File: src/rtl/counter_mod_updown.sv
// rtl/counter_mod_updown.sv - modulo up/down event counter with load, wrap pulses, sticky flag and event count
// Optional COUNTER_MOD_SAT_EN: hold at the limits instead of wrapping.
module counter_mod_updown #(
  parameter int WIDTH   = 8,
  parameter int MAX_VAL = 2**WIDTH-1,
  parameter int EVW     = 4
) (
  input  logic             clk,
  input  logic             Reset,
  input  logic             CLR,
  input  logic             LOAD,
  input  logic [WIDTH-1:0] LOAD_VAL,
  input  logic             EN,
  input  logic             UP,
  input  logic             OV_ACK,
  output logic [WIDTH-1:0] counter,
  output logic             OV,
  output logic             UF,
  output logic             OV_ST,
  output logic [EVW-1:0]   EVCNT
);

  localparam logic [WIDTH-1:0] MAX_W  = WIDTH'(MAX_VAL);
  localparam logic [EVW-1:0]   EV_MAX = '1;

  logic             at_max;
  logic             at_zero;
  logic             step;
  logic             up_evt;
  logic             dn_evt;
  logic             evt;
  logic [WIDTH-1:0] load_clamped;
  logic [WIDTH-1:0] up_next;
  logic [WIDTH-1:0] dn_next;
  logic [WIDTH-1:0] counter_next;

  assign at_max  = (counter == MAX_W);
  assign at_zero = (counter == '0);

  // Only a plain enabled step can hit a limit; CLR and LOAD mask events.
  assign step   = !CLR && !LOAD && EN;
  assign up_evt = step && UP && at_max;
  assign dn_evt = step && !UP && at_zero;
  assign evt    = up_evt || dn_evt;

  assign load_clamped = (LOAD_VAL > MAX_W) ? MAX_W : LOAD_VAL;

`ifdef COUNTER_MOD_SAT_EN
  assign up_next = at_max  ? MAX_W : counter + WIDTH'(1);
  assign dn_next = at_zero ? '0    : counter - WIDTH'(1);
`else
  assign up_next = at_max  ? '0    : counter + WIDTH'(1);
  assign dn_next = at_zero ? MAX_W : counter - WIDTH'(1);
`endif

  always_comb begin
    counter_next = counter;
    if (CLR)       counter_next = '0;
    else if (LOAD) counter_next = load_clamped;
    else if (EN)   counter_next = UP ? up_next : dn_next;
  end

  always_ff @(posedge clk) begin
    if (Reset) begin
      counter <= '0;
      OV      <= 1'b0;
      UF      <= 1'b0;
      OV_ST   <= 1'b0;
      EVCNT   <= '0;
    end else begin
      counter <= counter_next;
      OV      <= up_evt;
      UF      <= dn_evt;
      if (evt)         OV_ST <= 1'b1;
      else if (OV_ACK) OV_ST <= 1'b0;
      if (CLR)                         EVCNT <= '0;
      else if (evt && EVCNT != EV_MAX) EVCNT <= EVCNT + EVW'(1);
    end
  end

endmodule

File: config.mk
export PLATFORM = asap7
export DESIGN_NAME = counter_mod_updown
export DESIGN_NICKNAME = d
export VERILOG_FILES = /design/src/rtl/counter_mod_updown.sv
export SDC_FILE = /design/constraint.sdc
export NUM_CORES = 1
export LEC_CHECK = 0
export BUFFER_PORTS_ARGS = -buffer_cell BUFx2_ASAP7_75t_R
export CORE_MARGIN = 2.5
export CORE_UTILIZATION = 53
export CORNER = WC
export DETAILED_ROUTE_END_ITERATION = 8
export GPL_TIMING_DRIVEN = 0
export PLACE_DENSITY = 0.8
export SLEW_MARGIN = 20
export SYNTH_ARGS = -nofsm -noshare
export SYNTH_HDL_FRONTEND = slang
export SYNTH_SLANG_ARGS = --single-unit
File: constraint.sdc
# times in ps, capacitances in fF
create_clock -name clk -period 470 [get_ports clk]
set_input_delay 70.5 -clock clk [delete_from_list [all_inputs] [get_ports clk]]
set_output_delay 70.5 -clock clk [all_outputs]
set_load 2 [all_outputs]
File: asap7_excerpts/config.mk
# From asap7/config.mk (excerpt)
# The design's config.mk overrides what is set with ?=.
export DONT_USE_CELLS          = *x1p*_ASAP7* *xp*_ASAP7*
export DONT_USE_CELLS          += SDF* ICG*
export IO_PLACER_H             ?= M4
export IO_PLACER_V             ?= M5
export MIN_ROUTING_LAYER       ?= M2
export MIN_CLK_ROUTING_LAYER   ?= M4
export MAX_ROUTING_LAYER       ?= M7
File: asap7_excerpts/tech.lef
# From asap7/lef/asap7_tech_1x_201209.lef (excerpt)
LAYER M2
  TYPE ROUTING ;
  DIRECTION HORIZONTAL ;
  WIDTH 0.018 ;
  PITCH 0.045 0.036 ;
END M2
LAYER M3
  TYPE ROUTING ;
  DIRECTION VERTICAL ;
  PITCH 0.036 ;
  WIDTH 0.018 ;
END M3
LAYER M4
  TYPE ROUTING ;
  DIRECTION HORIZONTAL ;
  PITCH 0.048 ;
  WIDTH 0.024 ;
END M4
LAYER M5
  TYPE ROUTING ;
  DIRECTION VERTICAL ;
  PITCH 0.048 ;
  WIDTH 0.024 ;
END M5
LAYER M6
  TYPE ROUTING ;
  DIRECTION HORIZONTAL ;
  PITCH 0.064 ;
  WIDTH 0.032 ;
END M6
LAYER M7
  TYPE ROUTING ;
  DIRECTION VERTICAL ;
  PITCH 0.064 ;
  WIDTH 0.032 ;
  TYPE ROUTING ;
  DIRECTION VERTICAL ;
END M7
# From asap7/lef/asap7sc7p5t_28_R_1x_220121a.lef (excerpt)
SITE asap7sc7p5t
  CLASS CORE ;
  SIZE 0.054 BY 0.270 ;
END asap7sc7p5t
File: asap7_excerpts/setRC.tcl
# From asap7/setRC.tcl (excerpt)
# kohm/um and fF/um, for estimates until the routed wires are extracted.
set_layer_rc -layer M2 -resistance 4.62311E-02 -capacitance 1.84542E-01
set_layer_rc -layer M3 -resistance 3.63251E-02 -capacitance 1.53955E-01
set_layer_rc -layer M4 -resistance 2.03083E-02 -capacitance 1.89434E-01
set_layer_rc -layer M5 -resistance 1.93005E-02 -capacitance 1.71593E-01
set_layer_rc -layer M6 -resistance 1.18619E-02 -capacitance 1.76146E-01
set_layer_rc -layer M7 -resistance 1.25311E-02 -capacitance 1.47030E-01
set_wire_rc -signal -resistance 3.23151E-02 -capacitance 1.73323E-01
set_wire_rc -clock -resistance 5.13971E-02 -capacitance 1.44549E-01
File: asap7_excerpts/cells.lib
/* Parts of the Liberty data used for synthesis and timing (excerpt, values as in the source).
   Cells: for some kinds of gate, the type with the most total area after synthesis of the first
   run. It also covers part of the worst setup path after layout of the first run. Delay tables are
   given for some arcs of that path, cut to the rows and columns near its slews and loads. Of an
   arc's conditions, only those that set its delay on the path are kept. Units and nominal
   conditions, the same in each file, are given once. Other cells, attributes and tables are
   omitted. */
/* asap7/lib/NLDM/asap7sc7p5t_INVBUF_RVT_SS_nldm_220122.lib.gz */
library (asap7sc7p5t_INVBUF_RVT_SS_nldm_211120) {
  delay_model : table_lookup;
  capacitive_load_unit (1,ff);
  leakage_power_unit : "1pW";
  time_unit : "1ps";
  voltage_unit : "1V";
  nom_temperature : 100;
  nom_voltage : 0.63;
  operating_conditions (PVT_0P63V_100C) {
    process : 1;
    temperature : 100;
    voltage : 0.63;
  }
  lu_table_template (delay_template_7x7_x1) {
    variable_1 : input_net_transition;
    variable_2 : total_output_net_capacitance;
  }
  cell (BUFx2_ASAP7_75t_R) {
    area : 0.0729;
    pin (Y) {
      direction : output;
      function : "A";
      timing () {
        related_pin : "A";
        timing_sense : positive_unate;
        timing_type : combinational;
        cell_fall (delay_template_7x7_x1) {
          index_1 ("20, 40, 80");
          index_2 ("1.44, 2.88");
          values ( \
            "32.9584, 37.607", \
            "39.9892, 44.6455", \
            "51.0861, 56.051" \
          );
        }
      }
    }
    pin (A) {
      direction : input;
      capacitance : 0.5065;
      rise_capacitance : 0.5065;
      fall_capacitance : 0.506375;
    }
  }
  cell (INVx1_ASAP7_75t_R) {
    area : 0.04374;
    leakage_power () {
      value : 707.158;
    }
    pin (Y) {
      direction : output;
      function : "!A";
    }
    pin (A) {
      direction : input;
      capacitance : 0.578766;
      rise_capacitance : 0.578766;
      fall_capacitance : 0.578112;
    }
  }
}
/* asap7/lib/NLDM/asap7sc7p5t_OA_RVT_SS_nldm_211120.lib.gz */
library (asap7sc7p5t_OA_RVT_SS_nldm_211120) {
  lu_table_template (delay_template_7x7_x1) {
    variable_1 : input_net_transition;
    variable_2 : total_output_net_capacitance;
  }
  cell (OA211x2_ASAP7_75t_R) {
    area : 0.11664;
    pin (Y) {
      direction : output;
      function : "(A1 * B * C) + (A2 * B * C)";
      timing () {
        related_pin : "A2";
        timing_sense : positive_unate;
        timing_type : combinational;
        cell_fall (delay_template_7x7_x1) {
          index_1 ("5, 10, 20");
          index_2 ("1.44, 2.88");
          values ( \
            "48.666, 54.7872", \
            "50.0065, 56.1222", \
            "52.4528, 58.554" \
          );
        }
      }
    }
    pin (A1) {
      direction : input;
      capacitance : 0.452518;
      rise_capacitance : 0.450054;
      fall_capacitance : 0.452518;
    }
    pin (A2) {
      direction : input;
      capacitance : 0.481403;
      rise_capacitance : 0.481403;
      fall_capacitance : 0.480953;
    }
    pin (B) {
      direction : input;
      capacitance : 0.364942;
      rise_capacitance : 0.364942;
      fall_capacitance : 0.359935;
    }
    pin (C) {
      direction : input;
      capacitance : 0.375156;
      rise_capacitance : 0.375156;
      fall_capacitance : 0.368269;
    }
  }
  cell (OA21x2_ASAP7_75t_R) {
    area : 0.10206;
    pin (Y) {
      direction : output;
      function : "(A1 * B) + (A2 * B)";
      timing () {
        related_pin : "A1";
        timing_sense : positive_unate;
        timing_type : combinational;
        cell_rise (delay_template_7x7_x1) {
          index_1 ("20, 40");
          index_2 ("1.44, 2.88");
          values ( \
            "35.1807, 40.9632", \
            "41.7221, 47.4843" \
          );
        }
      }
    }
    pin (A1) {
      direction : input;
      capacitance : 0.513005;
      rise_capacitance : 0.508331;
      fall_capacitance : 0.513005;
    }
    pin (A2) {
      direction : input;
      capacitance : 0.542924;
      rise_capacitance : 0.542924;
      fall_capacitance : 0.542145;
    }
    pin (B) {
      direction : input;
      capacitance : 0.531608;
      rise_capacitance : 0.531608;
      fall_capacitance : 0.525547;
    }
  }
}
/* asap7/lib/NLDM/asap7sc7p5t_SEQ_RVT_SS_nldm_220123.lib */
library (asap7sc7p5t_SEQ_RVT_SS_nldm_220123) {
  lu_table_template (delay_template_7x7) {
    variable_1 : input_net_transition;
    variable_2 : total_output_net_capacitance;
  }
  cell (DFFHQNx1_ASAP7_75t_R) {
    area : 0.2916;
    leakage_power () {
      value : 3148.24;
    }
    pin (QN) {
      direction : output;
      function : "IQN";
      timing () {
        related_pin : "CLK";
        timing_sense : non_unate;
        timing_type : rising_edge;
        cell_rise (delay_template_7x7) {
          index_1 ("40, 80");
          index_2 ("2.88, 5.76, 11.52");
          values ( \
            "101.323, 122.435, 160.434", \
            "111.686, 132.8, 170.79" \
          );
        }
      }
    }
    pin (CLK) {
      direction : input;
      capacitance : 0.446638;
      rise_capacitance : 0.446567;
      fall_capacitance : 0.446638;
    }
    pin (D) {
      direction : input;
      capacitance : 0.524726;
      rise_capacitance : 0.524726;
      fall_capacitance : 0.518657;
    }
    ff (IQN,IQNN) {
      clocked_on : "CLK";
      next_state : "!D";
    }
  }
}
/* asap7/lib/NLDM/asap7sc7p5t_SIMPLE_RVT_SS_nldm_211120.lib.gz */
library (asap7sc7p5t_SIMPLE_RVT_SS_nldm_211120) {
  lu_table_template (delay_template_7x7_x1) {
    variable_1 : input_net_transition;
    variable_2 : total_output_net_capacitance;
  }
  cell (AND3x1_ASAP7_75t_R) {
    area : 0.08748;
    leakage_power () {
      value : 1507.8;
    }
    pin (Y) {
      direction : output;
      function : "(A * B * C)";
      timing () {
        related_pin : "C";
        timing_sense : positive_unate;
        timing_type : combinational;
        cell_rise (delay_template_7x7_x1) {
          index_1 ("20, 40");
          index_2 ("0.72, 1.44");
          values ( \
            "37.4584, 43.3285", \
            "41.2338, 47.1267" \
          );
        }
      }
    }
    pin (A) {
      direction : input;
      capacitance : 0.548668;
      rise_capacitance : 0.547046;
      fall_capacitance : 0.548668;
    }
    pin (B) {
      direction : input;
      capacitance : 0.511133;
      rise_capacitance : 0.511133;
      fall_capacitance : 0.501984;
    }
    pin (C) {
      direction : input;
      capacitance : 0.510343;
      rise_capacitance : 0.510343;
      fall_capacitance : 0.499426;
    }
  }
  cell (XNOR2x2_ASAP7_75t_R) {
    area : 0.16038;
    leakage_power () {
      value : 3279.96;
    }
    pin (Y) {
      direction : output;
      function : "(A * B) + (!A * !B)";
      timing () {
        related_pin : "B";
        timing_sense : negative_unate;
        timing_type : combinational;
        when : "!A";
        cell_fall (delay_template_7x7_x1) {
          index_1 ("10, 20");
          index_2 ("1.44, 2.88, 5.76");
          values ( \
            "52.9318, 58.5412, 67.5719", \
            "55.9515, 61.5495, 70.5937" \
          );
        }
      }
    }
    pin (A) {
      direction : input;
      capacitance : 0.902191;
      rise_capacitance : 0.901377;
      fall_capacitance : 0.902191;
    }
    pin (B) {
      direction : input;
      capacitance : 0.858791;
      rise_capacitance : 0.858791;
      fall_capacitance : 0.773648;
    }
  }
}
# Cells and area after synthesis of the first run, for the excerpt's cell types
[synth_cell_usage]
columns = ["lib_cell", "count", "total_area_um2"]
rows = [
  ["DFFHQNx1", 15, 4.374],
  ["AND3x1", 10, 0.875],
  ["XNOR2x2", 5, 0.802],
  ["INVx1", 17, 0.744],
  ["OA21x2", 7, 0.714],
  ["OA211x2", 6, 0.700],
  ["BUFx2", 7, 0.510],
  ["other types (20)", 60, 6.138],
  ["all cells", 127, 14.857],
]

# Cell delays on the worst setup path of the routed design of the first run
# Extracted parasitics: loads include the wires, and delays are computed at the effective capacitance, not at the whole load.
[layout_path_start]
kind = "flip-flop to flip-flop"
launch_clock_arrival_ps = 65.1
[layout_path_arcs]
columns = ["lib_cell", "arc", "edge_in_out", "input_wire_delay_ps", "in_slew_ps", "fanout", "output_load_fF", "cell_delay_ps"]
rows = [
  ["DFFHQNx1", "CLK to QN", "rise to rise", 0.0, 44.5, 5, 4.14, 111.5],
  ["AND4x2", "C to Y", "rise to rise", 0.5, 78.0, 4, 2.47, 71.1],
  ["AND3x1", "C to Y", "rise to rise", 0.1, 34.6, 2, 1.43, 46.0],
  ["OA21x2", "A1 to Y", "rise to rise", 0.1, 31.1, 1, 0.93, 36.8],
  ["XNOR2x2", "B to Y", "rise to fall", 0.1, 16.3, 1, 0.67, 51.8],
  ["OA211x2", "A2 to Y", "fall to fall", 0.1, 15.9, 1, 0.61, 47.9],
  ["BUFx2", "A to Y", "fall to fall", 0.0, 20.1, 1, 0.56, 30.1],
]
[layout_capture]
t_arrival_ps = 461.3
required_ps = 540.4
setup_slack_ps = 79.1

==> results.py, run 1 <==
metrics = {
    "routing": {
        "wl_um": 349,
        "drt_iter0_markers": 23,
        "firstDrtPassIters": 3,
        "routedWlPerCell_um": 1.78,
        "m3WireLength_um": 161,
        "vias": 1231,
        "wl_m4_um": 32,
        "drt-m2-wl_um": 134,
        "ant_nets": 0,
        "remaining_drc_errors": 0,
        "top_layer_used": "M5",
        "viasPerCell": 6.28,
    },
    "worst_setup_path": {
        "critPathSlowestCell": "DFFHQNx1",
        "cp-end-kind": "flop",
        "critPathKind": "reg2reg",
        "crit_required_ps": 540,
        "critical_path.max_stage_delay_ps": 112,
        "cp_data_arrival_time_ps": 461,
        "worstPathCellList": "AND4x2, AND3x1, OA21x2, XNOR2x2, OA211x2, BUFx2",
        "path_max_fanout": 5,
        "worstSetupStartpointType": "flop",
        "r2r_cells": 6,
    },
    "layout": {
        "seqCellArea_um2": 4.37,
        "synthToLayoutAreaGrowth_pct": 24.1,
        "fillers": 152,
        "nets": 176,
        "antenna_cells": 0,
        "multi_input_area_um2": 8.73,
        "utilization_pct": 72.5,
        "drive_gt1_share_pct": 51.2,
        "stdcell_count": 196,
    },
    "place": {
        "dpl.hpwl_um": 278,
        "gp_congestion": 0.465,
        "dp_cells": 192,
        "preCtsSetupSlack_ps": 82.0,
        "port_buffers": 29,
    },
    "logic_synthesis": {
        "synth_comb_area_leader": "simple AND/OR/NAND/NOR gates",
        "synth_warnings": 1,
        "synth_cells": 127,
        "ys_top_cells_by_area": "DFFHQNx1, AND3x1, XNOR2x2",
        "yosysTopAreaCell": "DFFHQNx1",
        "yosysSeqAreaShare_pct": 29.4,
        "synth_cell_types": 27,
        "synth_nets": 142,
        "synth_xor_area_share_pct": 6.48,
        "synth_common_cells": "INVx1, DFFHQNx1, AND3x1",
        "ys.flop_type": "DFFHQNx1",
        "yosysTopAreaCellShare_pct": 29.4,
        "synth-seq-cells": 15,
        "netlist_area_um2": 14.9,
        "syn_area_per_cell_um2": 0.117,
        "synth-compound-area-share_pct": 17.9,
        "synthSimpleGateAreaFrac_pct": 34.4,
        "async_reset_ff_share_pct": 0,
        "yosysMostFrequentCell": "INVx1",
        "synth_adder_area_share_pct": 0,
    },
    "global_routing": {
        "grt_first_pass_wirelength_um": 555,
        "grt_max_degree": 11,
        "grt_pass1_vias": 1174,
        "grt-ovfl-total": 0,
        "grtUsageTotal_pct": 3.98,
    },
    "clock_network": {
        "cts_max_level": 1,
        "tritoncts": "done",
        "hold_buffers": 0,
        "clockRootBuffer": "BUFx2",
        "cts.path.max_buffers": 2,
        "clock_latency_ps": 66,
        "cts_setup_buffers": 0,
        "cts_resized": 0,
        "clk_pin_slew_ps": 46,
        "cts.sinks": 15,
        "numCtsBuffers": 3,
    },
    "sta": {
        "finClkSkew_ps": 5.13,
        "period_needed_ps": 391,
        "max_slew_margin_pct": 64.3,
        "final.setup.worst_slack_ps": 79.1,
        "fin_tns_setup_ps": 0,
        "setup_viol": 0,
        "worstMarginPinSlew_ps": 114,
        "hold_viol": 0,
        "rsz0062_at_grt": "no",
        "maxSlewViolCount": 0,
        "post-route-period-util_pct": 83.2,
        "clock.fmax_mhz": 2560,
    },
    "floorplanning": {
        "die-width_um": 10.3,
        "boundaryPins": 30,
        "dieArea_um2": 106,
        "die_h_um": 10.3,
        "core-area_um2": 25.5,
        "start_util_pct": 58.4,
        "rows": 18,
    },
    "hold_path": {
        "min_path_cells": 2,
        "hold_class": "in2reg",
    },
    "power_and_ir_drop": {
        "p_sw_uw": 18.6,
        "p_per_area_mw_per_mm2": 3820,
        "leakage_nw": 249,
        "pwr-share-comb_pct": 22.9,
        "ir_worst_vdd_v": 0.00245,
        "p_int_uw": 51.5,
        "p_seq_share_pct": 45.3,
        "pwr-share-clk_pct": 31.8,
        "swShare_pct": 26.5,
    },
    "run_status": {
        "outcome": "completed",
    },
    "run": {
        "cap_violations": 0,
    },
}
==> per-layer routing <==
layer  up-vias  track usage (%)
M1         504                -
M2         626             8.34
M3          79             7.55
M4          22             1.63
M5           0             1.87
M6           0                0
M7           -                0
==> state kept, by name, indices dropped and copies added, names as in the netlist <==
| name | cells |
|---|---|
| EVCNT | 4 |
| OV | 1 |
| OV_ST | 1 |
| UF | 1 |
| counter | 8 |
==> through the flow <==
step	instance area (um^2)	total power, mW	hold WS (ps)
detailed placement	18.0	0.0492	81.3
floorplan	14.9	0.0449	65.4
global placement	18.0	0.0490	77.9
CTS	18.4	0.0706	18.3
finish	18.4	0.0704	19.6
global route	18.4	0.0723	17.8
==> worst paths after layout <==
kind	startpoint	end	slack, ps
max	counter[2]$_SDFFE_PP0P_	counter[5]$_SDFFE_PP0P_	79
min	Reset	OV_ST$_SDFFE_PP0P_	20
max reg2reg	counter[2]$_SDFFE_PP0P_	counter[5]$_SDFFE_PP0P_	79
min reg2reg	EVCNT[3]$_SDFFE_PP0P_	EVCNT[3]$_SDFFE_PP0P_	82
==> final cells by class <==
type | instances | share of cell area [%]
Multi-Input combinational cell | 83 | 47.4
Sequential cell | 15 | 23.7
Timing Repair Buffer | 29 | 11.5
Tap cell | 36 | 5.69
Buffer | 10 | 4.82
Inverter | 19 | 4.66
Clock buffer | 4 | 2.29
==> placed cells by master, fill, tap and decap left out <==
| cell | instances |
|---|---|
| AND2x2 | 9 |
| AND3x1 | 10 |
| AND4x1 | 4 |
| AND4x2 | 4 |
| AND5x1 | 5 |
| AO21x1 | 4 |
| AO21x2 | 1 |
| AO221x1 | 1 |
| AO32x1 | 2 |
| AOI21x1 | 1 |
| AOI22x1 | 2 |
| BUFx10 | 1 |
| BUFx2 | 39 |
| BUFx3 | 1 |
| BUFx6f | 2 |
| DFFHQNx1 | 15 |
| INVx1 | 17 |
| INVx2 | 2 |
| NAND2x1 | 3 |
| NOR2x1 | 7 |
| NOR3x1 | 2 |
| OA211x2 | 6 |
| OA21x2 | 7 |
| OR2x2 | 3 |
| OR3x1 | 5 |
| OR3x2 | 1 |
| XNOR2x2 | 5 |
| XOR2x2 | 1 |
==> critical path: cells and delay by family, from the launching register on <==
kind            cells  cell delay [ps]
simple gates        2              117
xor+xnor            1               52
flops               1              112
buf+inv             1               30
compound gates      2               85
==> power by group through the flow <==
stage | Sequential, mW | Clock, mW | Combinational [mW]
after floorplan | 0.0330 | 0 | 0.0119
after global placement | 0.0331 | 0 | 0.0159
after detailed placement | 0.0331 | 0 | 0.0160
after CTS | 0.0319 | 0.0226 | 0.0161
after global routing | 0.0319 | 0.0235 | 0.0168
final | 0.0319 | 0.0224 | 0.0161
==> cell families after synthesis <==
kind of cell / Yosys count
AND/OR/NAND/NOR: 53
buffers and inverters: 29
AO/OA/AOI/OAI: 24
flip-flops: 15
XOR/XNOR: 6
No activity file was read; power rests on OpenSTA's default activity.
==> run 2: changes to the inputs <==
clock period = 391 ps   (was 470 ps; I/O delays follow)
==> run 2 against run 1 <==
  * Total power grew 21%
  * Via count grew 1.9%
  * Setup slack lost 70 ps
  * Design area grew 1.6%
  * Global-route usage is the same
  * Clock skew grew 0.90 ps
  * Critical path type unchanged
==> results.py, run 2 (synthesized netlist as in run 1, its figures left out) <==
metrics = {
    "sta": {
        "hold_viol": 0,
        "worstMarginPinSlew_ps": 112,
        "period_needed_ps": 382,
        "final.setup.worst_slack_ps": 9.41,
        "clock.fmax_mhz": 2620,
        "max_slew_margin_pct": 64.9,
        "maxSlewViolCount": 0,
        "finClkSkew_ps": 6.03,
        "setup_viol": 0,
        "post-route-period-util_pct": 97.6,
        "holdWs_ps": 6.82,
    },
    "clock_network": {
        "tritoncts": "done",
        "cts.sinks": 15,
        "clockRootBuffer": "BUFx2",
        "cts_max_level": 1,
        "clk_pin_slew_ps": 48,
        "cts.path.max_buffers": 2,
        "cts_resized": 0,
        "numCtsBuffers": 3,
        "clock_latency_ps": 66,
        "hold_buffers": 0,
    },
    "global_routing": {
        "grtUsageTotal_pct": 3.98,
        "grt-ovfl-total": 0,
        "grt_first_pass_wirelength_um": 555,
        "grt_pass1_vias": 1174,
        "grt_max_degree": 11,
    },
    "worst_setup_path": {
        "cp_data_arrival_time_ps": 451,
        "cp-end-kind": "flop",
        "critPathKind": "reg2reg",
        "path_max_fanout": 7,
        "worstSetupStartpointType": "flop",
        "crit_required_ps": 461,
    },
    "routing": {
        "remaining_drc_errors": 0,
        "ant_nets": 0,
        "routedWlPerCell_um": 1.78,
        "vias": 1255,
        "viasPerCell": 6.31,
        "wl_um": 354,
        "drt_iter0_markers": 14,
        "firstDrtPassIters": 2,
    },
    "floorplanning": {
        "dieArea_um2": 106,
        "die_h_um": 10.3,
        "start_util_pct": 58.4,
        "core-area_um2": 25.5,
        "boundaryPins": 30,
        "rows": 18,
        "die-width_um": 10.3,
    },
    "power_and_ir_drop": {
        "fin_total_pwr_uw": 85.0,
        "ir_worst_vdd_v": 0.00293,
        "p_per_area_mw_per_mm2": 4540,
        "leakage_nw": 257,
    },
    "layout": {
        "antenna_cells": 0,
        "drive_gt1_share_pct": 52.1,
        "synthToLayoutAreaGrowth_pct": 26.1,
        "largest_reg_flops": 8,
        "seqCellArea_um2": 4.37,
        "stdcell_count": 199,
        "regMostFlops": "counter",
        "multi_input_area_um2": 8.73,
        "top_regs": "counter x8, EVCNT x4",
        "nets": 179,
        "fillers": 146,
        "most-common-layout-cells": "BUFx2, INVx1, DFFHQNx1, AND3x1, AND2x2",
        "final_common_cell": "BUFx2",
    },
    "place": {
        "gp_congestion": 0.465,
        "dpl.hpwl_um": 278,
        "dp_cells": 192,
        "preCtsSetupSlack_ps": 2.96,
        "port_buffers": 29,
    },
    "hold_path": {
        "hold_class": "in2reg",
    },
    "run_status": {
        "outcome": "completed",
    },
    "run": {
        "cap_violations": 0,
    },
}
-- run 2: changes by cell type in the layout (fill, tap and decap cells not counted) --
cell	change
BUFx2	+2
BUFx6f	+1
-- run 2: report_power, final --
group          internal (mW)  switching [mW]
Sequential            0.0369         0.00126
Combinational         0.0108         0.00883
Clock                 0.0145          0.0125
-- run 2: what timing repair did --
action                                  CTS  global route
endpoints found under the setup margin    0             2
endpoints found under the hold margin     0             0
setup buffers                             0             5
-- run 2: layout make-up --
| class | count | share of cell area (%) |
|---|---|---|
| inverter | 19 | 4.59 |
| sequential | 15 | 23.3 |
| buffer | 8 | 3.97 |
| tap | 36 | 5.60 |
| timing repair buffer | 34 | 13.6 |
| multi-input combinational | 83 | 46.6 |
| clock buffer | 4 | 2.26 |
-- run 2: final timing paths --
check | to | slack, ps | depth (start not counted) | start
worst max-delay path | EVCNT[0]$_SDFFE_PP0P_ | 9 | 8 | counter[0]$_SDFFE_PP0P_
worst min-delay path | OV_ST$_SDFFE_PP0P_ | 7 | 2 | Reset
worst max register to register | EVCNT[0]$_SDFFE_PP0P_ | 9 | 8 | counter[0]$_SDFFE_PP0P_
worst min register to register | EVCNT[3]$_SDFFE_PP0P_ | 82 | 1 | EVCNT[3]$_SDFFE_PP0P_
-- run 2: layer usage --
metal  vias to the layer above  wire (um)  GRT usage (%)
M1                         510          -              -
M2                         645        136           8.34
M3                          78        161           7.55
M4                          22         35           1.63
M5                           0         20           1.87
M6                           0          0              0
M7                           -          0              0
-- run 2: metrics by stage --
step / instance area, um^2 / TNS, ps / utilization, %
4_1_cts: 18.4 / 0 / 72.5
6_report: 18.7 / 0 / 73.6
2_1_floorplan: 14.9 / 0 / -
3_3_place_gp: 18.0 / 0 / 70.8
5_1_grt: 18.7 / -0.400 / 73.6
3_5_place_dp: 18.0 / 0 / 70.8
-- run 2: worst max-delay path: stages, from the launching register on --
cell	delay (ps)
DFFHQNx1	87
BUFx6f	38
NOR3x1	30
AND4x2	66
BUFx6f	29
AOI22x1	20
AO21x1	38
OA211x2	50
BUFx6f	27
